[src/rtl/loader_pkg.sv]
// rtl/loader_pkg.sv - shared types and constants for the instruction-memory loader
package loader_pkg;

    typedef enum logic [2:0] {
        IDLE,
        LEN_HI,
        LEN_LO,
        DATA,
        HOLD,
        RUN,
        ERR
    } state_t;

    localparam logic [7:0] DEFAULT_SYNC_BYTE = 8'hA5;
    localparam int         LEN_W             = 16;

    // A frame may fill the memory exactly but never exceed it.
    function automatic logic len_too_big(input logic [LEN_W-1:0] len, input int addr_w);
        return 32'(len) > (32'd1 << addr_w);
    endfunction

endpackage

[src/rtl/byte_packer.sv]
// rtl/byte_packer.sv - packs four bytes, most-significant first, into a 32-bit word
module byte_packer (
    input  logic        clk,
    input  logic        reset,
    input  logic [7:0]  byte_in,
    input  logic        strobe,
    input  logic        clear,
    output logic [31:0] word,
    output logic        word_valid
);

    logic [1:0]  idx;
    logic [23:0] shift;

    // The word completes combinationally on the fourth byte so the loader can
    // register the write on the very same edge.
    assign word_valid = strobe && !clear && (idx == 2'd3);
    assign word       = {shift, byte_in};

    // Byte index and shift register; clear drops any partial word.
    always_ff @(posedge clk or posedge reset) begin
        if (reset) begin
            idx   <= 2'd0;
            shift <= 24'd0;
        end else if (clear) begin
            idx   <= 2'd0;
        end else if (strobe) begin
            idx   <= idx + 2'd1;
            shift <= {shift[15:0], byte_in};
        end
    end

endmodule

[src/rtl/imem_loader.sv]
// rtl/imem_loader.sv - boot loader writing a framed byte stream into instruction memory
module imem_loader
    import loader_pkg::*;
#(
    parameter int         ADDR_W    = 10,
    parameter int         RST_HOLD  = 4,
    parameter logic [7:0] SYNC_BYTE = DEFAULT_SYNC_BYTE
) (
    input  logic              clk,
    input  logic              reset,
    input  logic [7:0]        rx_data,
    input  logic              rx_valid,
    output logic              rx_ready,
    output logic              im_we,
    output logic [ADDR_W-1:0] im_addr,
    output logic [31:0]       im_wdata,
    output logic              cpu_reset,
    output logic              load_done,
    output logic              load_err,
    output logic [ADDR_W:0]   word_cnt
);

    localparam logic [7:0]    HOLD_LOAD = 8'(RST_HOLD - 1);
    localparam logic [ADDR_W:0] CNT_ONE = (ADDR_W+1)'(1);

    state_t           state;
    logic [LEN_W-1:0] len;
    logic [LEN_W-1:0] len_next;
    logic [7:0]       hold_cnt;
    logic             xfer;
    logic [31:0]      packed_word;
    logic             word_valid;
    logic [ADDR_W:0]  cnt_inc;

    assign xfer     = rx_valid && rx_ready;
    assign len_next = {len[15:8], rx_data};
    assign cnt_inc  = word_cnt + CNT_ONE;

    byte_packer u_packer (
        .clk        (clk),
        .reset      (reset),
        .byte_in    (rx_data),
        .strobe     (xfer && (state == DATA)),
        .clear      (state != DATA),
        .word       (packed_word),
        .word_valid (word_valid)
    );

    // Frame FSM; every output is registered alongside the transition that sets it.
    always_ff @(posedge clk or posedge reset) begin
        if (reset) begin
            state     <= IDLE;
            len       <= '0;
            hold_cnt  <= 8'd0;
            rx_ready  <= 1'b0;
            im_we     <= 1'b0;
            im_addr   <= '0;
            im_wdata  <= 32'd0;
            cpu_reset <= 1'b1;
            load_done <= 1'b0;
            load_err  <= 1'b0;
            word_cnt  <= '0;
        end else begin
            im_we <= 1'b0;
            case (state)
                IDLE: begin
                    rx_ready <= 1'b1;
                    if (xfer && rx_data == SYNC_BYTE) begin
                        state <= LEN_HI;
                    end
                end
                LEN_HI: begin
                    if (xfer) begin
                        len[15:8] <= rx_data;
                        state     <= LEN_LO;
                    end
                end
                LEN_LO: begin
                    if (xfer) begin
                        len[7:0] <= rx_data;
                        if (len_next == '0) begin
                            state    <= HOLD;
                            rx_ready <= 1'b0;
                            hold_cnt <= HOLD_LOAD;
                        end else if (len_too_big(len_next, ADDR_W)) begin
                            state    <= ERR;
                            rx_ready <= 1'b0;
                            load_err <= 1'b1;
                        end else begin
                            state <= DATA;
                        end
                    end
                end
                DATA: begin
                    if (word_valid) begin
                        im_we    <= 1'b1;
                        im_addr  <= word_cnt[ADDR_W-1:0];
                        im_wdata <= packed_word;
                        word_cnt <= cnt_inc;
                        if (LEN_W'(cnt_inc) == len) begin
                            state    <= HOLD;
                            rx_ready <= 1'b0;
                            hold_cnt <= HOLD_LOAD;
                        end
                    end
                end
                HOLD: begin
                    if (hold_cnt == 8'd0) begin
                        state     <= RUN;
                        cpu_reset <= 1'b0;
                        load_done <= 1'b1;
                    end else begin
                        hold_cnt <= hold_cnt - 8'd1;
                    end
                end
                default: begin
                    // RUN and ERR hold until reset.
                end
            endcase
        end
    end

endmodule

[config.mk]
export PLATFORM = asap7
export DESIGN_NAME = imem_loader
export DESIGN_NICKNAME = d
export VERILOG_FILES = /design/src/rtl/loader_pkg.sv /design/src/rtl/byte_packer.sv /design/src/rtl/imem_loader.sv
export SDC_FILE = /design/constraint.sdc
export NUM_CORES = 1
export LEC_CHECK = 0
export BUFFER_PORTS_ARGS = -buffer_cell BUFx4_ASAP7_75t_R
export CAP_MARGIN = 20
export CORE_ASPECT_RATIO = 0.5
export CORE_MARGIN = 1
export CORE_UTILIZATION = 60
export CORNER = TC
export CTS_CLUSTER_SIZE = 14
export DETAILED_ROUTE_END_ITERATION = 8
export PLACE_DENSITY = 0.83
export REMOVE_ABC_BUFFERS = 1
export SYNTH_ARGS = -nofsm -noshare
export SYNTH_HDL_FRONTEND = slang
export SYNTH_SLANG_ARGS = --single-unit
[constraint.sdc]
# times in ps, capacitances in fF
create_clock -name clk -period 990 [get_ports clk]
set_input_delay 49.5 -clock clk [delete_from_list [all_inputs] [get_ports clk]]
set_output_delay 49.5 -clock clk [all_outputs]
set_load 1 [all_outputs]
== After elaboration in Yosys (flattened, before gate mapping) ==
Index checks and enable logic that the tools add are counted.
Operators by class
  add/subtract/negate cells: 3
  order comparisons: 1
  equality and inequality tests: 17
  multiplexer cells: 25
  bitwise logic cells: 2
  reduce and logical (&&, ||, !) cells: 22
Operators with widths (count)
  8-bit 2-to-1 mux: 5
  3-bit 2-to-1 mux: 8
  8-bit case mux with 3 select lines: 1
  11-bit by 16-bit == test with 1-bit output: 1
  16-bit by 11-bit greater-than comparator with 1-bit output (second input constant): 1
  16-bit zero test: 1
  3-bit case mux with 5 select lines: 1
  2-bit != test (second input constant): 6
  11-bit by 1-bit adder with 11-bit output (second input constant): 1
  2-bit AND reduction: 5
  8-bit == test (second input constant): 1
  8-bit zero test: 1
  8-bit by 1-bit subtractor with 8-bit output (second input constant): 1
  1-bit 2-to-1 mux: 7
  7-bit AND reduction: 1
  3-bit by 2-bit == test with 1-bit output (second input constant): 2
  6-bit AND reduction: 1
  3-bit nonzero test: 2
  1-bit logical AND: 5
  5-bit AND reduction: 1
  5-bit nonzero test: 1
  2-bit 2-to-1 mux: 2
  2-bit by 1-bit != test with 1-bit output (second input constant): 2
  4-bit AND reduction: 1
  other kinds (11): 12
Storage, ports and cells
  flip-flop bits (word level): 111
  input port bits: 11
  output and inout port bits: 58
  logic and storage cells: 84

== Depth between registers and ports, before layout ==
Gate-level depths: netlist of the first run.
  word-level depth: 6
  gate-level depth with buffers: 10
  mapped depth without buffers: 7

== Cells and area by module ==
Synthesis of the first run repeated with hierarchy kept, for this count alone.
Unflattened totals
  cells, all modules: 606
  area total of the unflattened synthesis: 86.095 sq um
Modules (own cells, without submodules)
  imem_loader: instances 1, cells an instance 480, area an instance 67.782 sq um, seq. area each 32.222 sq um
  byte_packer: instances 1, cells an instance 126, area an instance 18.312 sq um, seq. area each 9.856 sq um

== Least setup slack after synthesis of the first run ==
Ideal clock, no wire load.
  kind: reg-to-reg
  start point: register word_cnt[2]
  end point: register hold_cnt[1]
  library setup time: 25.4 ps
  data arrival time: 358.6 ps
  required time: 964.6 ps
  slack: 606.0 ps
  cell stages (with the launch flop): 10
  path buffers: 2
  period minus slack after synthesis: 384.0 ps
  cell sequence: DFFASRHQNx1 OR4x1 BUFx6f OR3x1 XNOR2x1 OR3x1 OR5x1 BUFx6f AO221x1 AOI21x1
Between the ends
  word-level cells in the longest chain between the ends: 4
Ends and longest elaborated chain
  from (decl): RTL line imem_loader.sv:20  | output logic [ADDR_W:0] word_cnt
  from (signal assigned): RTL line imem_loader.sv:99  | word_cnt <= cnt_inc;
  11-bit by 1-bit adder with 11-bit output: RTL line imem_loader.sv:37  | assign cnt_inc = word_cnt + CNT_ONE;
  11-bit by 16-bit == test with 1-bit output: RTL line imem_loader.sv:100  | if (LEN_W'(cnt_inc) == len) begin
  2-bit by 1-bit != test with 1-bit output (no source line)
  6-bit AND reduction (no source line)
  to (signal assigned): RTL line imem_loader.sv:113  | hold_cnt <= hold_cnt - 8'd1;
  to (decl): RTL line imem_loader.sv:29  | logic [7:0] hold_cnt;
Every way passes these cells.
A chain may end at the register's enable or synchronous reset.

== Worst setup path in the final report of the first run ==
  start point: register state[1]
  end point: register im_wdata[23]
Between the ends
  word-level cells in the longest chain between the ends: 5
  elaborated cells on any way between the ends: 7
  classes of those cells: 2 x eq/ne; 5 x reduce/logical
Ends and longest elaborated chain
  from (decl): RTL line imem_loader.sv:26  | state_t state;
  from (signal assigned): RTL line imem_loader.sv:52  | state <= IDLE;
  from (signal assigned): RTL line imem_loader.sv:69  | state <= LEN_HI;
  from (signal assigned): RTL line imem_loader.sv:75  | state <= LEN_LO;
  3-bit by 2-bit == test with 1-bit output / 3-bit by 2-bit != test with 1-bit output (equally long branches): RTL line imem_loader.sv:43, imem_loader.sv:65, imem_loader.sv:44
  1-bit logical AND / 1-bit zero test (equally long branches): RTL line imem_loader.sv:43, byte_packer.sv:17
  1-bit logical AND (2 in a row): RTL line byte_packer.sv:17  | assign word_valid = strobe && !clear && (idx == 2'd3);
  2-bit AND reduction (no source line) (*)
  to (signal assigned): RTL line imem_loader.sv:98  | im_wdata <= packed_word;
  to (decl): RTL line imem_loader.sv:16  | output logic [31:0] im_wdata,
Every way passes the cells marked *; elsewhere a longest branch is shown, timed or not.

==> out/qor.csv, run 1 <==
metric,value,unit
overflow,0,
grt_usage,9.04,%
gp_congestion,0.603,
path_max_fanout,67,
clockBufferDepth,2,
cts-root-buf,BUFx4,
dieWidth,18.4,microns
drt_iter0_markers,130,
worstReg2RegStart,state[1],
hold_path_class,in2async,
clk_latency,69,ps
leakage,82.6,nW
setup_viol,0,
wl_m2,514,microns
utilization,71.1,%
die_h,10.2,microns
grt_pass1_vias,4735,
area_delta_synth_final,16.9,%
grt_max_degree,72,
antenna_cells,0,
maxSlewViolCount,0,
final_cell_area,93.9,sq um
holdBufCountCts,0,
via_per_inst,6.84,
setup_tns,0,ps
drt_wl_total,1.35,mm
final_nets,707,
fin_crit_sh,49.8,%
cap_viol_max_count,0,
yosysUniqueCellTypes,30,
synthTopCellsByArea,"DFFASRHQNx1, OA21x2, NAND2x1",
powerDensity,1810,mW/mm^2
ir_drop,0.000953,V
cts_buffers,9,
rsz0062_at_grt,no,
timing.final.crit_period,493,ps
yosys_warnings,1,
num_vias,5209,
dieArea,187,sq um
worst_slew_pin_slew,245,ps
placement.io_buffers,68,
cts_tree,built,
ioPinCount,69,
place_area,91.5,sq um
grt_pass1_wl,2.23,mm
wl_m3,655,microns
rr_worst_depth,6,
core,132,sq um
drc,0,
ys_ff_latch,111,
cp-startpoint,state[1],
syn_area_per_cell,0.150,sq um
m4_length,128,microns
clkTransAtPathRegs,35,ps
top_layer_used,M5,
slew_headroom,23.4,%
cts_max_level,3,
crit_required,1042,ps
postCtsSetupBuffers,0,
fmax,2030,MHz
ys_seq_area_share,52.4,%
netlist_area,80.4,sq um
crit_type,reg2reg,
status,finished clean,
hold_viol,0,
start_util,60.8,%
worstPathArrival,544,ps
wl_per_cell,1.77,microns
end_kind,register,
drtAntennaViolNets,0,
yosys.area.top_type,DFFASRHQNx1,
num_rows,30,
ctsResizeCount,0,
cts.sinks,111,
startpoint_type,register,
final.fill_count,697,
fin_skew,6.24,ps
drive_gt1_share,30.7,%
synth_cells,536,
drt-pass1-iter-count,3,
synth_top_area_share,52.4,%
dp_hpwl,957,microns
where the power goes:
part           switching [mW]  internal [mW]
sequential                  0         0.0877
combinational         0.00664        0.00112
clock                  0.0494         0.0248
total                  0.0560          0.114
routing by layer:
metal,track usage (%),vias to the layer above
M1,-,1924
M5,2.52,0
M7,0,-
M2,21.7,2921
M6,0,0
M4,2.67,53
M3,17.6,311
cell families (layout without fill, tap and decap cells):
| kind of cell | Yosys count | count (layout) | synth area share [%] |
|---|---|---|---|
| XOR/XNOR | 26 | 26 | 5.24 |
| buffers and inverters | 116 | 171 | 7.86 |
| other | 1 | 111 | 0.0544 |
| flip-flops | 111 | 111 | 52.4 |
| AND/OR/NAND/NOR | 153 | 153 | 17.3 |
| AO/OA/AOI/OAI | 129 | 129 | 17.2 |
cell usage after synthesis (all sizes together):
library cell    n
DFFASRHQN     111
INV            84
OA21           78
NAND2          67
BUF            32
AND3           27
AOI21          21
XNOR2          20
OR2            14
AO21           13
OR3            11
OR4             9
AND2            8
NOR2            6
OAI21           6
XOR2            6
OR5             4
AND4            3
AO221           3
AOI211          3
AND5            2
AO32            2
OA211           2
NAND3           1
NOR3            1
OA22            1
TIEHI           1
area by class of cell:
type                       count  area [sq um]  area share (%)
clock buffer                  10          1.09            1.16
sequential                   111          42.1            44.8
tie                          111          4.86            5.17
timing repair buffer          71          7.20            7.67
multi-input combinational    308          31.9            34.0
tap                           60          1.75            1.86
inverter                      84          3.72            3.96
clock inverter                 6          1.33            1.41
placed cells by master (no fill, tap or decap), types with 2 or more instances in the layout:
cell type	Yosys	final
AND3x1	27	27
AO32x1	2	2
NAND2x1	67	67
OR5x1	4	4
OR4x1	9	9
XOR2x2	6	6
OR2x2	14	14
INVx1	84	82
NOR2x1	6	6
OAI21x1	6	6
AND2x2	8	8
CKINVDCx6p67	0	2
XNOR2x1	3	3
AND5x1	2	2
AO21x1	13	13
OA21x2	78	78
OA211x2	2	2
AND4x1	3	3
OR3x1	11	11
DFFASRHQNx1	111	111
BUFx4	0	77
BUFx3	1	3
AOI211x1	3	3
AOI21x1	21	21
XNOR2x2	17	17
AO221x1	3	3
TIEHIx1	1	111
through the flow:
stage               total power [mW]  cells  hold slack (ps)  setup WS, ps
floorplan                     0.0966    614             53.7           389
global placement              0.0986    745             55.5           520
detailed placement            0.0987    745             55.9           511
CTS                            0.170    761             8.02           512
global route                   0.175    761             4.06           487
finish                         0.170    761             4.81           497
critical path, cell delays in order, from the launching register on:
cell and delay (ps):
DFFASRHQNx1 81, INVx1 33, NAND2x1 22, OR5x1 96, INVx2 62, BUFx3 92
OA21x2 50
registers in the layout (all words and copies together), names as in the netlist, 2 cells and up:
name / flops
im_wdata: 32
u_packer.shift: 24
len: 16
word_cnt: 11
im_addr: 10
hold_cnt: 8
state: 3
u_packer.idx: 2
final timing paths:
check	slack, ps	end
max	497	im_wdata[23]
min	5	im_wdata[25]
max reg2reg	497	im_wdata[23]
min reg2reg	55	load_done
max in group asynchronous	777	cpu_reset
min in group clk	9	len[1]
(Power assumes the default switching activity.)
==> inputs of run 2 (changes only) <==
--- a/config.mk
+++ b/config.mk
@@ -9,11 +9,11 @@
 export CAP_MARGIN = 20
 export CORE_ASPECT_RATIO = 0.5
 export CORE_MARGIN = 1
-export CORE_UTILIZATION = 60
+export CORE_UTILIZATION = 53
 export CORNER = TC
 export CTS_CLUSTER_SIZE = 14
 export DETAILED_ROUTE_END_ITERATION = 8
-export PLACE_DENSITY = 0.83
+export PLACE_DENSITY = 0.78
 export REMOVE_ABC_BUFFERS = 1
 export SYNTH_ARGS = -nofsm -noshare
 export SYNTH_HDL_FRONTEND = slang
==> constraint.sdc (replaced) <==
# times in ps, capacitances in fF
create_clock -name clk -period 440 [get_ports clk]
set_input_delay 22 -clock clk [delete_from_list [all_inputs] [get_ports clk]]
set_output_delay 22 -clock clk [all_outputs]
set_load 1 [all_outputs]
==> run 2 against run 1 <==
Register-to-register slack worse by 470 ps. First-iteration DRC count is 6.9% higher. Non-clock buffer count up 25. Cell count rose by 3.4%. Final area is 1.9% higher. Combinational power increased to 2.6 times the previous value. Clock-buffer cell count is 1 higher. Fmax increased by 18%. Sequential share of layout area decreased by 0.84 points. Global-route usage decreased by 0.69 points. Critical endpoint is now hold_cnt[2].
==> out/qor.csv, run 2 (synthesis results as in run 1) <==
metric,value,unit,change
hold_path_depth,3,,
dp.cells,758,,was 745
drc,0,,unchanged
cts.sinks,111,,unchanged
seqCellArea,42.1,sq um,unchanged
via_per_inst,6.64,,was 6.84
final_nets,732,,was 707
combPwrFrac,5.3,%,was 4.6%
place_area,92.7,sq um,was 91.5 sq um
drt_iter0_markers,139,,was 130
r2r_end,hold_cnt[2],,was im_wdata[23]
setup_viol,0,,unchanged
worstReg2RegStart,word_cnt[3],,was state[1]
fin_crit_sh,94.6,%,was 49.8%
grt_pass1_wl,2.28,mm,was 2.23 mm
top_regs,"im_wdata x32, u_packer.shift x24, len x16",,unchanged
grt_usage,8.35,%,was 9.04%
worstPathBufferInverterCount,0,,was 3
seq_power_share,51.7,%,about the same
grt_pass1_vias,4732,,was 4735
ir_drop,0.00187,V,was 0.000953 V
overflow,0,,unchanged
fin_ws,23.6,ps,was 497 ps
dieWidth,19.4,microns,was 18.4 microns
status,finished clean,,unchanged
cpPeakStageDelay,83,ps,was 96 ps
worstPathArrival,480,ps,was 544 ps
hp-start,rx_data[2],,
crit_required,504,ps,was 1042 ps
fmax,2400,MHz,was 2030 MHz
final_cell_area,95.7,sq um,was 93.9 sq um
cp_cell_sequence,"OR4x1, OR3x1, XNOR2x1, OR3x1, OR5x1, AO221x1, AO32x1",,"was INVx1, NAND2x1, OR5x1, INVx2, BUFx3, OA21x2"
hold_path_class,in2reg,,was in2async
ioPinCount,69,,unchanged
holdBufCountCts,10,,was 0
leakage,86.3,nW,was 82.6 nW
ctsResizeCount,0,,unchanged
power,0.382,mW,was 0.170 mW
startpoint_type,register,,unchanged
m4_length,124,microns,was 128 microns
wl_m3,645,microns,was 655 microns
num_rows,31,,was 30
cpMaxStageDelayCell,OR5x1,,unchanged
cp_common_cell,OR3x1,,
rrSetupSlack,24,ps,was 497 ps
p_clk_share,43.1,%,was 43.7%
placement.io_buffers,68,,unchanged
cts_buffers,9,,unchanged
p_int,0.264,mW,was 0.114 mW
clockBufferDepth,2,,unchanged
hold_path_end,len[2],,
drive_gt1_share,33.0,%,was 30.7%
setup_tns,0,ps,unchanged
clkTransAtPathRegs,33,ps,was 35 ps
final_cell_mix,"DFFASRHQNx1, TIEHIx1, INVx1",,unchanged
drt-pass1-iter-count,4,,was 3
slew_headroom,36.8,%,was 23.4%
utilization,66.0,%,was 71.1%
end_kind,register,,unchanged
dieArea,208,sq um,was 187 sq um
path_max_fanout,12,,was 67
final.fill_count,741,,was 697
core,145,sq um,was 132 sq um
top_register,im_wdata,,unchanged
num_vias,5223,,was 5209
p_sw,0.117,mW,was 0.0560 mW
gp_congestion,0.594,,was 0.603
cts_max_level,3,,unchanged
final_cell_count_no_fill,787,,was 761
clk_latency,67,ps,was 69 ps
wl_per_cell,1.72,microns,was 1.77 microns
cap_viol_max_count,0,,unchanged
wl_m2,551,microns,was 514 microns
crit_type,reg2reg,,unchanged
hold_slack,2.30,ps,was 4.81 ps
fin_skew,4.87,ps,was 6.24 ps
rr_worst_depth,7,,was 6
drt_wl_total,1.36,mm,was 1.35 mm
dp_hpwl,960,microns,was 957 microns
area_delta_synth_final,19.1,%,was 16.9%
antenna_cells,0,,unchanged
rsz0062_at_grt,no,,unchanged
powerDensity,3990,mW/mm^2,was 1810 mW/mm^2
start_util,55.4,%,was 60.8%
maxSlewViolCount,0,,unchanged
path_delay_family,simple AND/OR/NAND/NOR gates,,was buffers and inverters
multiInputGateArea,31.9,sq um,unchanged
hold_viol,0,,unchanged
grt_max_degree,63,,was 72
drtAntennaViolNets,0,,unchanged
worst_slew_pin_slew,202,ps,was 245 ps
postCtsSetupBuffers,0,,unchanged
dpl_worst_slack,27.7,ps,was 511 ps
largest_reg_flops,32,,unchanged
cts-root-buf,BUFx4,,unchanged
timing.final.crit_period,416,ps,was 493 ps
cts_tree,built,,unchanged
p_sw_share,30.8,%,was 33.0%
die_h,10.7,microns,was 10.2 microns
==> run 2: cell types whose count changed in the layout (fill, tap and decap cells not counted), sizes merged <==
cell,change
BUF,+26
CKINVDC,-2
==> run 2: worst max-delay path by stage <==
stage	startpoint	depth (start not counted)	slack, ps	to
finish	word_cnt[3]	7	24	hold_cnt[2]
global route	word_cnt[3]	7	11	state[2]
CTS	word_cnt[3]	7	25	hold_cnt[1]
detailed placement	word_cnt[3]	7	28	hold_cnt[1]
global placement	word_cnt[3]	7	34	state[0]
floorplan	state[1]	7	-161	word_cnt[3]
==> run 2: layout make-up <==
type / instances / area share, %
Sequential cell: 111 / 44.0
Multi-Input combinational cell: 308 / 33.3
Timing Repair Buffer: 96 / 9.78
Tie cell: 111 / 5.07
Inverter: 84 / 3.90
Tap cell: 62 / 1.89
Clock buffer: 11 / 1.39
Clock inverter: 4 / 0.685
==> run 2: power groups by stage <==
stage,clock network [mW],registers (mW),logic [mW]
after global placement,0,0.205,0.0176
after detailed placement,0,0.205,0.0177
after CTS,0.166,0.197,0.0192
final,0.165,0.197,0.0201
after floorplan,0,0.206,0.0116
after global routing,0.174,0.197,0.0218
==> run 2: metal layers <==
layer,track usage (%),share of wire (%),vias up
M7,0,0,-
M4,2.31,9.2,47
M1,-,-,1976
M2,20.5,41,2876
M5,1.80,2.5,0
M6,0,0,0
M3,16.3,48,324
==> run 2: worst register-to-register path, stage delays in order, from the launching register on <==
cell and delay [ps]:
DFFASRHQNx1 81, OR4x1 71, OR3x1 50, XNOR2x1 25
OR3x1 28, OR5x1 83, AO221x1 44, AO32x1 30
==> inputs of run 3 (changes only) <==
--- a/config.mk
+++ b/config.mk
@@ -14,6 +14,7 @@
 export CTS_CLUSTER_SIZE = 14
 export DETAILED_ROUTE_END_ITERATION = 8
 export PLACE_DENSITY = 0.78
+export RECOVER_POWER = 100
 export REMOVE_ABC_BUFFERS = 1
 export SYNTH_ARGS = -nofsm -noshare
 export SYNTH_HDL_FRONTEND = slang
==> run 3 against run 2 <==
The run now ends with capacitance limit, slew limit unresolved. Clock power barely moved. Worst setup slack got worse by 11 ps. Clock skew rose by 0.063 ps. Sequential power barely moved. Clock-buffer cell count did not move. Critical path depth did not move. Worst hold slack got worse by 0.27 ps. Global-route usage did not move. Critical path type unchanged.
==> out/qor.csv, run 3 (synthesis results as in run 1) <==
metric,value,unit,change
placement.io_buffers,68,,unchanged
worst_slew_pin_slew,547,ps,was 202 ps
startpoint_type,register,,unchanged
ioPinCount,69,,unchanged
leakage,85.2,nW,was 86.3 nW
r2r_end,im_wdata[16],,was hold_cnt[2]
slew_headroom,-70.8,%,was 36.8%
m4_length,121,microns,was 124 microns
num_vias,5227,,was 5223
grt_pass1_vias,4732,,unchanged
grt_usage,8.35,%,unchanged
final_nets,732,,unchanged
num_rows,31,,unchanged
fin_crit_sh,97.1,%,was 94.6%
timing.final.crit_period,427,ps,was 416 ps
postCtsSetupBuffers,0,,unchanged
crit_required,491,ps,was 504 ps
via_per_inst,6.64,,about the same
cts.sinks,111,,unchanged
die_h,10.7,microns,unchanged
clk_latency,67,ps,about the same
top_regs,"im_wdata x32, u_packer.shift x24, len x16",,unchanged
status,"finished, violations left",,was finished clean
cts-root-buf,BUFx4,,unchanged
p_sw_share,30.9,%,was 30.8%
dp.cells,758,,unchanged
place_area,92.7,sq um,unchanged
antenna_cells,0,,unchanged
drc,0,,unchanged
worstReg2RegStart,state[1],,was word_cnt[3]
grt_max_degree,63,,unchanged
largest_reg_flops,32,,unchanged
cap_viol_max_count,1,,was 0
p_sw,0.118,mW,was 0.117 mW
combPwrFrac,5.2,%,was 5.3%
rsz0062_at_grt,no,,unchanged
path_max_fanout,57,,was 12
top_register,im_wdata,,unchanged
p_int,0.265,mW,was 0.264 mW
final_cell_area,95.4,sq um,was 95.7 sq um
fin_ws,12.9,ps,was 23.6 ps
wl_m3,649,microns,was 645 microns
setup_viol,0,,unchanged
cts_max_level,3,,unchanged
gp_congestion,0.594,,unchanged
wl_m2,552,microns,was 551 microns
cts_tree,built,,unchanged
fmax,2340,MHz,was 2400 MHz
grt_pass1_wl,2.28,mm,unchanged
drt_iter0_markers,134,,was 139
rrSetupSlack,13,ps,was 24 ps
drt_wl_total,1.36,mm,about the same
dieArea,208,sq um,unchanged
area_delta_synth_final,18.8,%,was 19.1%
final_cell_mix,"DFFASRHQNx1, TIEHIx1, INVx1",,unchanged
hp-start,rx_data[6],,was rx_data[2]
violations,"capacitance limit, slew limit",,
final_cell_count_no_fill,787,,unchanged
clockBufferDepth,2,,unchanged
ir_drop,0.00187,V,about the same
core,145,sq um,unchanged
dp_hpwl,960,microns,unchanged
clkTransAtPathRegs,33,ps,about the same
drive_gt1_share,32.7,%,was 33.0%
drt-pass1-iter-count,4,,unchanged
ctsResizeCount,0,,unchanged
overflow,0,,unchanged
end_kind,register,,unchanged
powerDensity,4010,mW/mm^2,was 3990 mW/mm^2
fin_skew,4.93,ps,was 4.87 ps
wl_per_cell,1.72,microns,about the same
hold_viol,0,,unchanged
start_util,55.4,%,unchanged
hold_path_depth,3,,unchanged
rr_worst_depth,7,,unchanged
maxSlewViolCount,63,,was 0
dpl_worst_slack,27.7,ps,unchanged
cts_buffers,9,,unchanged
drtAntennaViolNets,0,,unchanged
seq_power_share,51.7,%,about the same
dieWidth,19.4,microns,unchanged
setup_tns,0,ps,unchanged
hold_path_end,len[6],,was len[2]
crit_type,reg2reg,,unchanged
p_clk_share,43.2,%,was 43.1%
hold_path_class,in2reg,,unchanged
worstPathArrival,478,ps,was 480 ps
[run 3: cell count changes in the layout (fill, tap and decap cells not counted)]
cell,delta
INVx1,+2
BUFx3,-12
BUFx6f,-1
INVx3,-2
BUFx2,+13
[run 3: worst max path at each step]
stage | depth (start not counted) | slack [ps] | startpoint | end
global route | 8 | 7 | state[1] | word_cnt[1]
CTS | 7 | 25 | word_cnt[3] | hold_cnt[1]
floorplan | 7 | -161 | state[1] | word_cnt[3]
finish | 7 | 13 | state[1] | im_wdata[16]
global placement | 7 | 34 | word_cnt[3] | state[0]
detailed placement | 7 | 28 | word_cnt[3] | hold_cnt[1]
[run 3: area by class of cell]
type                            instances  area, sq um
Clock buffer                           11         1.33
Clock inverter                          4        0.656
Fill cell                             749         49.7
Inverter                               84         3.67
Multi-Input combinational cell        308         31.9
Sequential cell                       111         42.1
Tap cell                               62         1.81
Tie cell                              111         4.86
Timing Repair Buffer                   96         9.11
[run 3: power by group through the flow]
| stage | Clock (mW) | Sequential [mW] | Combinational, mW |
|---|---|---|---|
| final | 0.165 | 0.198 | 0.0198 |
| after global routing | 0.174 | 0.198 | 0.0214 |
| after CTS | 0.166 | 0.197 | 0.0192 |
| after detailed placement | 0 | 0.205 | 0.0177 |
| after global placement | 0 | 0.205 | 0.0176 |
| after floorplan | 0 | 0.206 | 0.0116 |
[run 3: repair_timing]
| action | 4_1_cts | 5_1_grt |
|---|---|---|
| hold endpoints to repair | 32 | 10 |
| setup endpoints to repair | 0 | 0 |
| hold buffers | 10 | 4 |
[run 3: per-layer routing]
layer / vias to the layer above / track usage, % / part of all wire [%]
M1: 1976 / - / -
M3: 325 / 16.3 / 48
M6: 0 / 0 / 0
M7: - / 0 / 0
M4: 44 / 2.31 / 8.9
M5: 0 / 1.80 / 2.4
M2: 2882 / 20.5 / 41
[run 3: through the flow]
step           hold slack, ps  power [mW]  utilization (%)
6_report                 2.03       0.383             65.8
5_1_grt                0.0457       0.393             65.8
4_1_cts               0.00713       0.383             65.8
3_5_place_dp             57.3       0.222             63.9
3_3_place_gp             55.8       0.222             63.9
2_1_floorplan            32.7       0.217                -
[run 3: worst max-delay path, cell delays in order (launching register included)]
cell         delay (ps)
DFFASRHQNx1          83
INVx1                34
NAND2x1              21
OR5x1                54
BUFx2                44
INVx1                55
BUFx10               49
OA21x2               39
